File: src/rtl/phase_timer_pkg.sv
// Shared constants, state type and BCD helpers for phase_timer.
package phase_timer_pkg;

  localparam int unsigned MAX_SEC = 99;

  // Active-low segments, bit order {g,f,e,d,c,b,a}
  localparam logic [6:0] SEG_BLANK = 7'h7F;
  localparam logic [6:0] SEG_0     = 7'h40;
  localparam logic [6:0] SEG_1     = 7'h79;
  localparam logic [6:0] SEG_2     = 7'h24;
  localparam logic [6:0] SEG_3     = 7'h30;
  localparam logic [6:0] SEG_4     = 7'h19;
  localparam logic [6:0] SEG_5     = 7'h12;
  localparam logic [6:0] SEG_6     = 7'h02;
  localparam logic [6:0] SEG_7     = 7'h78;
  localparam logic [6:0] SEG_8     = 7'h00;
  localparam logic [6:0] SEG_9     = 7'h10;

  typedef enum logic [0:0] {StIdle, StRun} state_e;

  // Saturates to MAX_SEC, then splits into tens/ones BCD digits.
  function automatic logic [7:0] sec_to_bcd(input logic [6:0] sec);
    logic [6:0] s;
    s = (sec > 7'(MAX_SEC)) ? 7'(MAX_SEC) : sec;
    return {4'(s / 7'd10), 4'(s % 7'd10)};
  endfunction

  function automatic logic [7:0] bcd_dec(input logic [7:0] bcd);
    logic [7:0] r;
    if (bcd[3:0] == 4'd0) begin
      r = {bcd[7:4] - 4'd1, 4'd9};
    end else begin
      r = {bcd[7:4], bcd[3:0] - 4'd1};
    end
    return r;
  endfunction

endpackage

File: src/rtl/bcd_to_7seg.sv
// Single BCD digit to active-low seven-segment pattern; non-digits blank.
module bcd_to_7seg
  import phase_timer_pkg::*;
(
  input  logic [3:0] bcd,
  output logic [6:0] seg
);

  always_comb begin
    seg = SEG_BLANK;
    case (bcd)
      4'd0:    seg = SEG_0;
      4'd1:    seg = SEG_1;
      4'd2:    seg = SEG_2;
      4'd3:    seg = SEG_3;
      4'd4:    seg = SEG_4;
      4'd5:    seg = SEG_5;
      4'd6:    seg = SEG_6;
      4'd7:    seg = SEG_7;
      4'd8:    seg = SEG_8;
      4'd9:    seg = SEG_9;
      default: seg = SEG_BLANK;
    endcase
  end

endmodule

File: src/rtl/phase_timer.sv
// BCD seconds countdown timer with pause and prescaled tick.
// Define PHASE_TIMER_HEX_EN to drive registered seven-segment outputs.
module phase_timer
  import phase_timer_pkg::*;
#(
  parameter int unsigned CLK_HZ  = 50000000,
  parameter int unsigned TICK_HZ = 1
) (
  input  logic       clk50M,
  input  logic       Reset,
  input  logic       load,
  input  logic [6:0] load_sec,
  input  logic       pause,
  output logic       busy,
  output logic       done,
  output logic       tick,
  output logic [7:0] sec_bcd,
  output logic [6:0] HEX_T,
  output logic [6:0] HEX_O
);

  localparam int unsigned DIV = CLK_HZ / TICK_HZ;
  localparam int unsigned PW  = (DIV > 2) ? $clog2(DIV) : 1;
  localparam logic [PW-1:0] PRESC_MAX = PW'(DIV - 1);

  state_e        state_q, state_d;
  logic [PW-1:0] presc_q, presc_d;
  logic [7:0]    sec_q, sec_d;
  logic          done_q, done_d;
  logic [7:0]    load_bcd;
  logic          tick_int;

  assign load_bcd = sec_to_bcd(load_sec);
  assign tick_int = (state_q == StRun) && !pause && (presc_q == PRESC_MAX);

  always_comb begin
    state_d = state_q;
    presc_d = presc_q;
    sec_d   = sec_q;
    done_d  = 1'b0;
    // load beats a coincident tick, so no decrement happens on that cycle
    if (load) begin
      presc_d = '0;
      sec_d   = load_bcd;
      if (load_bcd == 8'h00) begin
        state_d = StIdle;
        done_d  = 1'b1;
      end else begin
        state_d = StRun;
      end
    end else if ((state_q == StRun) && !pause) begin
      if (tick_int) begin
        presc_d = '0;
        sec_d   = bcd_dec(sec_q);
        if (sec_q == 8'h01) begin
          state_d = StIdle;
          done_d  = 1'b1;
        end
      end else begin
        presc_d = presc_q + 1'b1;
      end
    end
  end

  always_ff @(posedge clk50M or negedge Reset) begin
    if (!Reset) begin
      state_q <= StIdle;
      presc_q <= '0;
      sec_q   <= 8'h00;
      done_q  <= 1'b0;
    end else begin
      state_q <= state_d;
      presc_q <= presc_d;
      sec_q   <= sec_d;
      done_q  <= done_d;
    end
  end

  assign busy    = (state_q == StRun);
  assign done    = done_q;
  assign tick    = tick_int;
  assign sec_bcd = sec_q;

`ifdef PHASE_TIMER_HEX_EN
  logic [6:0] seg_t, seg_o;
  logic [6:0] hex_t_q, hex_o_q;

  bcd_to_7seg u_seg_t (
    .bcd (sec_q[7:4]),
    .seg (seg_t)
  );

  bcd_to_7seg u_seg_o (
    .bcd (sec_q[3:0]),
    .seg (seg_o)
  );

  always_ff @(posedge clk50M or negedge Reset) begin
    if (!Reset) begin
      hex_t_q <= SEG_BLANK;
      hex_o_q <= SEG_BLANK;
    end else begin
      hex_t_q <= seg_t;
      hex_o_q <= seg_o;
    end
  end

  assign HEX_T = hex_t_q;
  assign HEX_O = hex_o_q;
`else
  assign HEX_T = SEG_BLANK;
  assign HEX_O = SEG_BLANK;
`endif

endmodule
File: config.mk
export PLATFORM = ihp-sg13g2
export DESIGN_NAME = phase_timer
export DESIGN_NICKNAME = d
export VERILOG_FILES = /design/src/rtl/phase_timer_pkg.sv /design/src/rtl/bcd_to_7seg.sv /design/src/rtl/phase_timer.sv
export SDC_FILE = /design/constraint.sdc
export NUM_CORES = 1
export LEC_CHECK = 0
export ABC_AREA = 1
export BUFFER_PORTS_ARGS = -buffer_cell sg13g2_buf_2
export CORE_MARGIN = 24
export CORE_UTILIZATION = 62
export CTS_CLUSTER_DIAMETER = 40
export DETAILED_ROUTE_END_ITERATION = 12
export PLACE_DENSITY_LB_ADDON = 0.15
export RECOVER_POWER = 25
export SETUP_SLACK_MARGIN = 0.2
export SLEW_MARGIN = 20
export SYNTH_ARGS = -nofsm -noshare
export SYNTH_HDL_FRONTEND = slang
export SYNTH_SLANG_ARGS = --single-unit
File: constraint.sdc
create_clock -name clk50M -period 2.2 [get_ports clk50M]
set_input_delay 0.44 -clock clk50M [delete_from_list [all_inputs] [get_ports clk50M]]
set_output_delay 0.44 -clock clk50M [all_outputs]
set_load 0.02 [all_outputs]
# [After elaboration in Yosys (flattened, before gate mapping)]
# Cells that the tools add are included.
[classes] n_addsub=3 div_mod_pow=2 order_cmp=1 n_eq_ne=2 n_mux=18 reduce_logical=12
[op_table] cell="two-way mux 26 bit" count=3
[op_table] cell="two-way mux 8 bit" count=4
[op_table] cell="adder 26 x 1 -> 26 bit (second input constant)" count=1
[op_table] cell="== test 26 bit (second input constant)" count=1
[op_table] cell="two-way mux 1 bit" count=10
[op_table] cell="== test 8 x 1 -> 1 bit (second input constant)" count=1
[op_table] cell="zero test 8 bit" count=1
[op_table] cell="nonzero test 2 bit" count=4
[op_table] cell="subtractor 4 x 1 -> 4 bit (second input constant)" count=2
[op_table] cell="divider 7 x 4 -> 7 bit (second input constant)" count=1
[op_table] cell="greater-than comparator 7 bit (second input constant)" count=1
[op_table] cell="modulo 7 x 4 -> 7 bit (second input constant)" count=1
[op_table] cell="two-way mux 7 bit" count=1
[op_table] cell="AND reduction 3 bit" count=2
[op_table] cell="zero test 4 bit" count=1
[op_table] cell="logical AND 1 bit" count=2
[op_table] cell="AND reduction 2 bit" count=1
[op_table] cell="zero test 1 bit" count=1
[totals] reg_bits=36 in_bits=11 output_inout_bits=25 elab_cells=43

# [Longest topological paths before layout]
# Gate-level depths: netlist (run 1).
[logic_depth] depth_word=6 depth_mapped=17

# [Worst setup path after synthesis (run 1)]
# Ideal clock, no wire load.
[synth_timing] kind="in2reg" startpoint="in pause" endpoint="reg sec_q[4] (netlist: sec_bcd[4])" setup_time_ps=125 arrival_ps=1527 t_required_ps=2075 setup_slack_ps=548 stages=10 cell_sequence="nor2_1 inv_2 nor3_1 nand2_1 inv_1 nor2_1 nor2_1 inv_1 a21oi_1 a22oi_1"
[synth_between] elab_chain_cells=5 word_cells_on_any_way=6 classes_between="reduce/logical: 6"
[synth_lines] item="start: declaration" line_no="phase_timer.sv:13" rtl="input logic pause,"
[synth_lines] item="zero test 1 bit" line_no="phase_timer.sv:34" rtl="assign tick_int = (state_q == StRun) && !pause && (presc_q == PRESC_MAX);"
[synth_lines] item="logical AND 1 bit (2 in a row)" line_no="phase_timer.sv:34"
[synth_lines] item="via tick" line_no="phase_timer.sv:16" rtl="output logic tick,"
[synth_lines] item="nonzero test 2 bit (no line)"
[synth_lines] item="AND reduction 3 bit (no line)"
[synth_lines] item="end signal: assignment" line_no="phase_timer.sv:69" rtl="sec_q <= 8'h00;"
[synth_lines] item="end signal: assignment" line_no="phase_timer.sv:74" rtl="sec_q <= sec_d;"
[synth_lines] item="end: declaration" line_no="phase_timer.sv:28" rtl="logic [7:0] sec_q, sec_d;"
# The timed path passes the listed nets, and every way through them passes these cells.
# A chain may end at the register's enable or synchronous reset.

# [Final worst setup path (run 1)]
[layout_timing] startpoint="reg presc_q[0]" endpoint="out tick"
[layout_between] elab_chain_cells=2
[layout_lines] item="start: declaration" line_no="phase_timer.sv:27" rtl="logic [PW-1:0] presc_q, presc_d;"
[layout_lines] item="start signal: assignment" line_no="phase_timer.sv:73" rtl="presc_q <= presc_d;"
[layout_lines] item="== test 26 bit" line_no="phase_timer.sv:34"
[layout_lines] item="logical AND 1 bit" line_no="phase_timer.sv:34"
[layout_lines] item="end: declaration" line_no="phase_timer.sv:16"
# Every way passes these cells.

==> results of run 1 <==
[power breakdown]
part | switching (mW) | internal [mW]
Clock | 0.148 | 0.155
Combinational | 0.135 | 0.0630
Sequential | 0.0211 | 0.925
Total | 0.304 | 1.14
[Yosys cell counts (4+ instances only)]
cell type   n  area share, %
nand2_1    50            9.0
a21oi_1    19            4.3
buf_1      16            2.9
dfrbpq_1   36             44
nor4_1      4            1.1
nor3_1     21            4.7
nand4_1     5            1.4
o21ai_1    27            6.1
nor2_1     35            6.3
nand3_1    26            5.9
inv_1      53            7.2
[worst min path at each step]
stage	startpoint	end	slack, ns	cells after the start
after floorplan	presc_q[14]$_DFFE_PN0P_	presc_q[14]$_DFFE_PN0P_	0.26	2
after global placement	presc_q[14]$_DFFE_PN0P_	presc_q[14]$_DFFE_PN0P_	0.28	2
after detailed placement	presc_q[14]$_DFFE_PN0P_	presc_q[14]$_DFFE_PN0P_	0.29	2
after CTS	presc_q[14]$_DFFE_PN0P_	presc_q[14]$_DFFE_PN0P_	0.30	2
after global routing	presc_q[23]$_DFFE_PN0P_	presc_q[23]$_DFFE_PN0P_	0.32	2
final	presc_q[23]$_DFFE_PN0P_	presc_q[23]$_DFFE_PN0P_	0.30	2
[cells by family (layout without fill, tap and decap cells)]
family,count (synthesis),count (layout),share of synthesized area [%]
AOI/OAI and AO/OA,50,50,11.5
xor gates and xnor gates,3,3,1.08
buffers and inverters,72,99,10.6
DFF,36,36,43.8
other,1,14,0.180
and+or+nand+nor,157,157,32.8
[cell type report]
cell class / count / area (um2)
tie cells: 14 / 102
clock inverters: 4 / 21.8
repair buffers: 30 / 254
flip-flops and latches: 36 / 1760
multi-input cells: 210 / 1830
clock buffers: 9 / 131
fillers: 303 / 1650
inverters: 56 / 310
[stage by stage]
step / std cells / setup WS, ns / area (um2) / hold slack (ns) / util (%)
floorplan: 332 / 0.548 / 4120 / 0.264 / -
global placement: 346 / 0.430 / 4260 / 0.278 / 70.3
detailed placement: 346 / 0.412 / 4260 / 0.290 / 70.3
CTS: 359 / 0.399 / 4410 / 0.301 / 72.8
global route: 359 / 0.258 / 4410 / 0.317 / 72.8
finish: 359 / 0.397 / 4410 / 0.300 / 72.8
[sequential cells by signal (all words and copies together) (netlist names)]
register and flops:
busy 1, done 1, presc_q 26, sec_bcd 8
[tightest hold or removal path: cells and delay by family, from the launching register on]
family,cells,cell delay (ns)
AO/OA/AOI/OAI,1,0.04
AND/OR/NAND/NOR,1,0.04
flip-flops,1,0.19
[per-layer routing]
metal | GRT usage, % | up-vias | part of all wire, %
Metal3 | 10.5 | 56 | 47
Metal2 | 15.2 | 903 | 50
Metal4 | 0.143 | 0 | 3.5
Metal5 | 0 | - | 0
Metal1 | - | 1116 | -
==> results.txt, run 1 <==
----------------------------------------------------
[Outcome]
  Outcome ... completed

[Timing]
  Maximum achievable frequency ... 555 MHz
  Count of final hold-check violations ... 0
  Max-fanout violation count ... 0
  Transition time of the tightest slew-check pin ... 0.297 ns
  Count of final setup violators ... 0
  Final Slew Violations ... 0
  Post-layout minimum cycle time ... 1.80 ns
  Setup TNS after final layout ... 0 ns
  Clock tree skew after final layout ... 0.00640 ns
  Part of the cycle the worst path needs ... 82.0%
  Unrepaired setup endpoints after global routing ... no
  Max-slew headroom ... 88.1%

[Worst setup path]
  Crit-path max FO ... 4
  Critical-path cell list ... nand3_1 > nor2b_2 > nand3_1 > nand2b_2 > nor3_1 > nand2_1 > inv_1 > buf_2
  Startpoint of the worst-slack reg-to-reg timing path ... presc_q[0]$_DFFE_PN0P_
  Start-to-end type of the worst setup path ... register to output pin
  Crit path max-delay family ... simple AND/OR/NAND/NOR gates
  Total buffers and inverters traversed by the critical path ... 2
  Endpoint type of the worst setup path ... output pin
  Data arrival time at the worst-slack endpoint ... 1.36 ns
  Terminus of the critical flop-to-flop path ... presc_q[25]$_DFFE_PN0P_
  Data required time of the critical path ... 1.76 ns
  Path depth of the worst reg2reg path ... 13
  Count of cell instances traversed by the critical path ... 8
  Register-to-register setup slack ... 0.46 ns
  Worst Setup EP ... tick
  Startpoint types ... register
  Crit path from ... presc_q[0]$_DFFE_PN0P_
  Stage delay of the slowest cell on the critical path ... 0.21 ns
  Most frequent cell on the critical path ... nand3_1
  Master of the slowest instance on the critical path ... dfrbpq_1

[Yosys]
  Synthesized area per cell ... 12.6 um2
  Library cells used by synthesis ... 25
  Sequential share of the synthesized area ... 43.8%
  Count of state elements after synthesis ... 36
  YS warnings ... 1
  Area of the mapped netlist ... 4030 um2
  Synthesized instance count ... 319
  Dominant register cell in the synthesized netlist ... dfrbpq_1

[Floorplan]
  TAP cells ... 0
  Y dimension of the die ... 129 um
  # rows ... 20
  Total core area ... 6060 um2
  I/O Pins ... 36
  Overall die area ... 16500 um2
  Width of the die ... 129 um
  Initial core utilization ... 66.4%

[Clock network]
  Post CTS Setup Buffer Count ... 0
  Clock tree from TritonCTS ... done
  Number of sinks handled by clock tree synthesis ... 36
  Number of gates resized after CTS ... 0
  Longest Clk Path Bufs ... 2
  Quantity of hold-fixing buffers added after cts ... 0
  Clock Tree Root ... buf_4
  Clock Pin Slew Worst Setup and Hold Paths ... 0.04 ns
  H-Tree Depth ... 3
  Insertion delay to the later sink of the worst-skew pair ... 0.22 ns
  Inserted Clock Buffers ... 9

[Finish]
  Diode count ... 0
  Most frequent cells in the layout ... inv_1, nand2_1, dfrbpq_1
  Commonest non-fill, non-tap cell in the layout ... inv_1
  Number of nets in the layout ... 368
  Fraction of layout instances using a drive strength above 1 ... 11.4%
  Growth of design area from synthesis to finish ... 9.55%

[Routing]
  DRC violation count after routing ... 0
  Metal4 layer wire length in the routed design ... 249 um
  Wire length per cell after detailed routing ... 19.9 um
  Routed Metal2 length ... 3550 um
  Detailed-route wire length ... 7160 um
  Number of iterations in the first detailed-routing pass ... 4
  Via count ... 2075
  Violation count after the first detailed-route iteration ... 88
  Metal3 wire length ... 3360 um
  Per-cell via count in the routed design ... 5.78
  Number of routed nets with antenna violations ... 0

[Placed design]
  Routability cong. ... 0.537
  DP Wirelength ... 5770 um
  Buffers added on ports ... 21

[Power]
  Leakage ... 120 nW
  Largest voltage drop on the vdd net ... 2.86 mV
  Total power after layout ... 1.45 mW
  PwrDens ... 328 nW/um2

[Global route]
  Number of antenna violations at the first check in global routing ... 0
  Global-route wire length before repair ... 11600 um
  Via count of the first global-routing pass ... 2050
  Congestion Overflow GR ... 0
  Overall track demand over capacity in global routing ... 6.34%
  Pin count of the biggest net entering global routing ... 9

[Worst hold path]
  Min-delay worst type ... register to register

[Run]
  Maximum Capacitance Violations ... 0

----------------------------------------------------
No activity file was read; power rests on OpenSTA's default activity.
==> run 2, diff against run 1 <==
--- a/config.mk
+++ b/config.mk
@@ -7,8 +7,9 @@
 export LEC_CHECK = 0
 export ABC_AREA = 1
 export BUFFER_PORTS_ARGS = -buffer_cell sg13g2_buf_2
+export CORE_ASPECT_RATIO = 1.75
 export CORE_MARGIN = 24
-export CORE_UTILIZATION = 62
+export CORE_UTILIZATION = 52
 export CTS_CLUSTER_DIAMETER = 40
 export DETAILED_ROUTE_END_ITERATION = 12
 export PLACE_DENSITY_LB_ADDON = 0.15
==> constraint.sdc (replaced) <==
create_clock -name clk50M -period 1.6 [get_ports clk50M]
set_input_delay 0.32 -clock clk50M [delete_from_list [all_inputs] [get_ports clk50M]]
set_output_delay 0.32 -clock clk50M [all_outputs]
set_load 0.02 [all_outputs]
==> run 2 against run 1 <==
The run now ends with negative setup slack unresolved. Routed wire length up 38%. Hold slack lost 0.0037 ns. Sequential share of layout area decreased by 6.8 points. Clock skew up 0.0014 ns. Clock-buffer cell count unchanged. Via count increased by 25%. Final cell count is 24% higher. Register-to-register slack worse by 0.68 ns. Core utilization down 2.0 points. Global-route usage increased by 0.87 points. Sequential power up 37%. Die area up 14%. Critical path type is now register to register. Critical endpoint is now presc_q[6]$_DFFE_PN0P_. Largest power group unchanged.
==> results.txt, run 2 (synthesized netlist as in run 1, its figures left out) <==
----------------------------------------------------
[Worst setup path]
  Start-to-end type of the worst setup path ... register to register
  Terminus of the critical flop-to-flop path ... presc_q[6]$_DFFE_PN0P_
  Crit-path max FO ... 2
  Register-to-register setup slack ... -0.22 ns
  Path depth of the worst reg2reg path ... 19
  Startpoint of the worst-slack reg-to-reg timing path ... presc_q[1]$_DFFE_PN0P_
  Data arrival time at the worst-slack endpoint ... 1.91 ns
  Data required time of the critical path ... 1.70 ns
  Startpoint types ... register
  Endpoint type of the worst setup path ... register

[Clock network]
  Clock Tree Root ... buf_4
  Number of sinks handled by clock tree synthesis ... 36
  Clock Pin Slew Worst Setup and Hold Paths ... 0.04 ns
  Clock tree from TritonCTS ... done
  H-Tree Depth ... 3
  Longest Clk Path Bufs ... 2
  Insertion delay to the later sink of the worst-skew pair ... 0.23 ns
  Inserted Clock Buffers ... 9

[Timing]
  Max-fanout violation count ... 0
  Transition time of the tightest slew-check pin ... 0.358 ns
  Part of the cycle the worst path needs ... 113%
  Count of final setup violators ... 28
  Final Slew Violations ... 0
  Post-layout minimum cycle time ... 1.82 ns
  Hold Worst Slack ... 0.296 ns
  Count of final hold-check violations ... 0
  Setup WS post-layout ... -0.216 ns
  Max-slew headroom ... 85.7%
  Maximum achievable frequency ... 551 MHz
  Clock tree skew after final layout ... 0.00782 ns
  Unrepaired setup endpoints after global routing ... yes

[Routing]
  Violation count after the first detailed-route iteration ... 245
  Wire length per cell after detailed routing ... 22.2 um
  Number of iterations in the first detailed-routing pass ... 6
  Number of routed nets with antenna violations ... 0
  Per-cell via count in the routed design ... 5.82
  Via count ... 2589
  DRC violation count after routing ... 0
  Detailed-route wire length ... 9880 um

[Finish]
  Footprint of the flip-flops and latches ... 1770 um2
  Most frequent cells in the layout ... buf_1, inv_1, nand2_1
  Fillers ... 376
  Most flop-heavy register ... presc_q
  Area taken by multi-input logic gates ... 2000 um2
  Number of nets in the layout ... 454
  Final non-filler cell total ... 445
  Fraction of layout instances using a drive strength above 1 ... 23.4%
  Diode count ... 0
  Flip-flop count of the largest register after layout ... 26
  Commonest non-fill, non-tap cell in the layout ... buf_1
  Growth of design area from synthesis to finish ... 32.1%
  Area of all placed cells without fillers ... 5320 um2
  Final core utilization ... 70.8%

[Placed design]
  Buffers added on ports ... 21
  Post-placement cell area ... 4430 um2
  Routability cong. ... 0.484
  Placed cell count ... 368
  Pre-CTS setup slack ... -0.121 ns
  DP Wirelength ... 6650 um

[Worst hold path]
  Min-delay worst type ... register to register
  Min-delay src ... presc_q[14]$_DFFE_PN0P_
  Worst hold path depth ... 2
  WHS Endpoint ... presc_q[14]$_DFFE_PN0P_

[Power]
  Largest voltage drop on the vdd net ... 4.43 mV
  Leakage ... 164 nW
  PwrDens ... 385 nW/um2

[Floorplan]
  I/O Pins ... 36
  # rows ... 30
  Width of the die ... 115 um
  Overall die area ... 18800 um2
  Total core area ... 7510 um2
  Initial core utilization ... 53.6%
  Y dimension of the die ... 164 um
  TAP cells ... 0

[Global route]
  Number of antenna violations at the first check in global routing ... 0
  Overall track demand over capacity in global routing ... 7.22%
  Congestion Overflow GR ... 0
  Global-route wire length before repair ... 14600 um
  Via count of the first global-routing pass ... 2226
  Pin count of the biggest net entering global routing ... 9

[Outcome]
  Outcome ... finished, violations left
  Violations in the final reports ... negative setup slack

[Run]
  Maximum Capacitance Violations ... 0

----------------------------------------------------
-- run 2: cell types whose count changed in the layout (fill, tap and decap cells not counted), moves of 6 or more --
cell | before | now
buf_1 | 10 | 77
buf_2 | 20 | 35
nor2_1 | 35 | 22
nor2_2 | 3 | 16
nand2_1 | 50 | 42
nand2_2 | 3 | 11
nor3_1 | 21 | 14
nor3_2 | 1 | 8
a21oi_1 | 19 | 13
a21oi_2 | 0 | 6
inv_1 | 57 | 51
-- run 2: worst max path at each step --
stage | endpoint | depth (start not counted) | from | slack (ns)
global route | presc_q[14]$_DFFE_PN0P_ | 15 | presc_q[1]$_DFFE_PN0P_ | -0.35
CTS | presc_q[22]$_DFFE_PN0P_ | 14 | presc_q[2]$_DFFE_PN0P_ | 0.05
finish | presc_q[6]$_DFFE_PN0P_ | 19 | presc_q[1]$_DFFE_PN0P_ | -0.22
detailed placement | sec_bcd[2]$_DFFE_PN0P_ | 16 | load_sec[4] | -0.12
global placement | sec_bcd[2]$_DFFE_PN0P_ | 16 | load_sec[3] | -0.09
floorplan | presc_q[25]$_DFFE_PN0P_ | 14 | presc_q[0]$_DFFE_PN0P_ | 0.13
-- run 2: what timing repair did --
action                                  4_1_cts  5_1_grt
endpoints found under the setup margin       25       33
gates resized for setup                      14       51
setup buffers                                45       19
hold buffers                                  0        0
pin swaps                                     8       25
-- run 2: where the power goes --
part / switching (mW) / internal [mW]
combinational: 0.209 / 0.107
clock: 0.215 / 0.213
sequential: 0.0314 / 1.27
-- run 2: layout make-up --
cell class | count | area share, %
Tie cell | 14 | 1.91
Sequential cell | 36 | 33.2
Multi-Input combinational cell | 210 | 37.7
Timing Repair Buffer | 116 | 18.1
Clock inverter | 4 | 0.409
Inverter | 56 | 6.24
Clock buffer | 9 | 2.46
-- run 2: per-stage QoR --
stage | power, mW | setup TNS [ns]
floorplan | 1.49 | 0
global placement | 1.60 | -0.224
detailed placement | 1.60 | -0.369
CTS | 2.03 | 0
global route | 2.13 | -7.92
finish | 2.05 | -3.45
-- run 2: worst max-delay path, stage by stage (launching register included) --
cell and delay, ns:
dfrbpq_2 0.19, nand3_1 0.12, nor2b_2 0.08, nand3_1 0.12, buf_1 0.09, buf_1 0.07, buf_1 0.07, buf_1 0.08
buf_2 0.07, buf_2 0.07, buf_2 0.07, buf_2 0.07, buf_1 0.06, buf_1 0.06, buf_2 0.07, buf_2 0.08
buf_2 0.08, nor2_2 0.06, o21ai_1 0.08, nor2_1 0.09
-- run 2: routing by layer --
metal / GRT usage, % / vias up / wire length (um)
Metal1: - / 1295 / -
Metal2: 22.6 / 1148 / 5850
Metal5: 0 / - / 0
Metal4: 0.305 / 0 / 924
Metal3: 7.77 / 146 / 3110
==> run 3, diff against run 2 <==
--- a/config.mk
+++ b/config.mk
@@ -10,10 +10,10 @@
 export CORE_ASPECT_RATIO = 1.75
 export CORE_MARGIN = 24
 export CORE_UTILIZATION = 52
-export CTS_CLUSTER_DIAMETER = 40
+export CTS_CLUSTER_DIAMETER = 80
 export DETAILED_ROUTE_END_ITERATION = 12
 export PLACE_DENSITY_LB_ADDON = 0.15
-export RECOVER_POWER = 25
+export RECOVER_POWER = 100
 export SETUP_SLACK_MARGIN = 0.2
 export SLEW_MARGIN = 20
 export SYNTH_ARGS = -nofsm -noshare
==> run 3 against run 2 <==
The run still ends with negative setup slack unresolved. Critical path depth stayed put. Sequential power hardly changed. Sequential cell count stayed put. Global-route usage stayed put. Critical path type unchanged. Worst setup slack hardly changed. Total power is 0.35% lower. Register-to-register slack hardly changed. Via count is 0.27% higher. Final cell count stayed put. Cell area is 0.34% lower. Clock skew hardly changed. Core utilization is 0.24 points lower.
==> results.txt, run 3 (synthesized netlist as in run 1, its figures left out) <==
----------------------------------------------------
[Timing]
  Hold Worst Slack ... 0.294 ns
  Max-slew headroom ... 85.4%
  Transition time of the tightest slew-check pin ... 0.366 ns
  Max-fanout violation count ... 0
  Setup WS post-layout ... -0.216 ns
  Final Slew Violations ... 0
  Post-layout minimum cycle time ... 1.82 ns
  Count of final hold-check violations ... 0
  Clock tree skew after final layout ... 0.00779 ns
  Maximum achievable frequency ... 551 MHz
  Setup TNS after final layout ... -3.34 ns
  Unrepaired setup endpoints after global routing ... yes
  Count of final setup violators ... 27
  Part of the cycle the worst path needs ... 113%

[Worst setup path]
  Data arrival time at the worst-slack endpoint ... 1.91 ns
  Start-to-end type of the worst setup path ... register to register
  Startpoint types ... register
  Endpoint type of the worst setup path ... register
  Path depth of the worst reg2reg path ... 19
  Crit-path max FO ... 2
  Data required time of the critical path ... 1.70 ns

[Power]
  Leakage ... 163 nW
  Total power after layout ... 2.04 mW
  PwrDens ... 385 nW/um2
  Largest voltage drop on the vdd net ... 4.44 mV

[Finish]
  Number of nets in the layout ... 454
  Growth of design area from synthesis to finish ... 31.6%
  Diode count ... 0
  Commonest non-fill, non-tap cell in the layout ... buf_1
  Final non-filler cell total ... 445
  Area of all placed cells without fillers ... 5300 um2
  Fraction of layout instances using a drive strength above 1 ... 21.1%
  Flip-flop count of the largest register after layout ... 26
  Final core utilization ... 70.6%
  Most flop-heavy register ... presc_q
  Most frequent cells in the layout ... buf_1, inv_1, nand2_1

[Outcome]
  Violations in the final reports ... negative setup slack
  Outcome ... finished, violations left

[Floorplan]
  Overall die area ... 18800 um2
  Y dimension of the die ... 164 um
  Total core area ... 7510 um2
  # rows ... 30
  Initial core utilization ... 53.6%
  I/O Pins ... 36
  TAP cells ... 0
  Width of the die ... 115 um

[Routing]
  Metal4 layer wire length in the routed design ... 993 um
  Detailed-route wire length ... 9880 um
  Routed Metal2 length ... 5780 um
  Number of iterations in the first detailed-routing pass ... 7
  Number of routed nets with antenna violations ... 0
  DRC violation count after routing ... 0
  Metal3 wire length ... 3110 um
  Via count ... 2596
  Violation count after the first detailed-route iteration ... 264
  Wire length per cell after detailed routing ... 22.2 um
  Per-cell via count in the routed design ... 5.83

[Global route]
  Global-route wire length before repair ... 14600 um
  Overall track demand over capacity in global routing ... 7.22%
  Pin count of the biggest net entering global routing ... 9
  Via count of the first global-routing pass ... 2226
  Congestion Overflow GR ... 0
  Number of antenna violations at the first check in global routing ... 0

[Clock network]
  Insertion delay to the later sink of the worst-skew pair ... 0.23 ns
  Clock Tree Root ... buf_4
  H-Tree Depth ... 3
  Longest Clk Path Bufs ... 2
  Clock Pin Slew Worst Setup and Hold Paths ... 0.04 ns
  Inserted Clock Buffers ... 9
  Clock tree from TritonCTS ... done
  Quantity of hold-fixing buffers added after cts ... 0
  Number of sinks handled by clock tree synthesis ... 36

[Run]
  Maximum Capacitance Violations ... 0

[Placed design]
  Pre-CTS setup slack ... -0.121 ns
  DP Wirelength ... 6650 um
  Post-placement cell area ... 4430 um2
  Buffers added on ports ... 21
  Routability cong. ... 0.484
  Placed cell count ... 368

[Worst hold path]
  Min-delay worst type ... register to register
  Worst hold path depth ... 2

----------------------------------------------------
[run 3: cell types whose count changed in the layout (fill, tap and decap cells not counted)]
cell	delta
buf_1	+10
buf_2	-10
[run 3: final cells by class]
cell class / instances / area [um2]
fillers: 382 / 2210
multi-input cells: 210 / 2000
flip-flops and latches: 36 / 1770
repair buffers: 116 / 943
inverters: 56 / 332
clock buffers: 9 / 131
tie cells: 14 / 102
clock inverters: 4 / 21.8
[run 3: worst paths after layout]
kind | from | endpoint | slack, ns
worst max-delay path | presc_q[1]$_DFFE_PN0P_ | presc_q[6]$_DFFE_PN0P_ | -0.22
worst max register to register | presc_q[1]$_DFFE_PN0P_ | presc_q[6]$_DFFE_PN0P_ | -0.22
worst min register to register | presc_q[14]$_DFFE_PN0P_ | presc_q[14]$_DFFE_PN0P_ | 0.29
min in group asynchronous | Reset | busy$_DFFE_PN0P_ | 0.45
worst min-delay path | presc_q[14]$_DFFE_PN0P_ | presc_q[14]$_DFFE_PN0P_ | 0.29
max in group asynchronous | Reset | presc_q[11]$_DFFE_PN0P_ | 0.74
[run 3: worst max-delay path: stages, from the launching register on]
cell,delay (ns)
dfrbpq_2,0.19
nand3_1,0.12
nor2b_2,0.08
nand3_1,0.12
buf_1,0.09
buf_1,0.07
buf_1,0.07
buf_1,0.08
buf_2,0.08
buf_2,0.07
buf_2,0.07
buf_2,0.07
buf_1,0.06
buf_1,0.07
buf_2,0.07
buf_2,0.08
buf_2,0.07
nor2_2,0.06
o21ai_1,0.08
nor2_1,0.09
[run 3: repair_timing]
item	4_1_cts	5_1_grt
setup endpoints to repair	25	33
resized for setup	14	51
pin swaps	8	25
setup buffers	45	19
[run 3: per-layer routing]
layer | global-route usage (%) | vias to the layer above | share of wire, %
Metal1 | - | 1295 | -
Metal5 | 0 | - | 0
Metal2 | 22.6 | 1141 | 58
Metal4 | 0.305 | 0 | 10
Metal3 | 7.77 | 160 | 31
[run 3: where the power goes]
group	switching [mW]	total, mW	internal, mW
clock	0.216	0.430	0.213
combinational	0.209	0.308	0.0989
sequential	0.0308	1.30	1.27
total	0.456	2.04	1.58
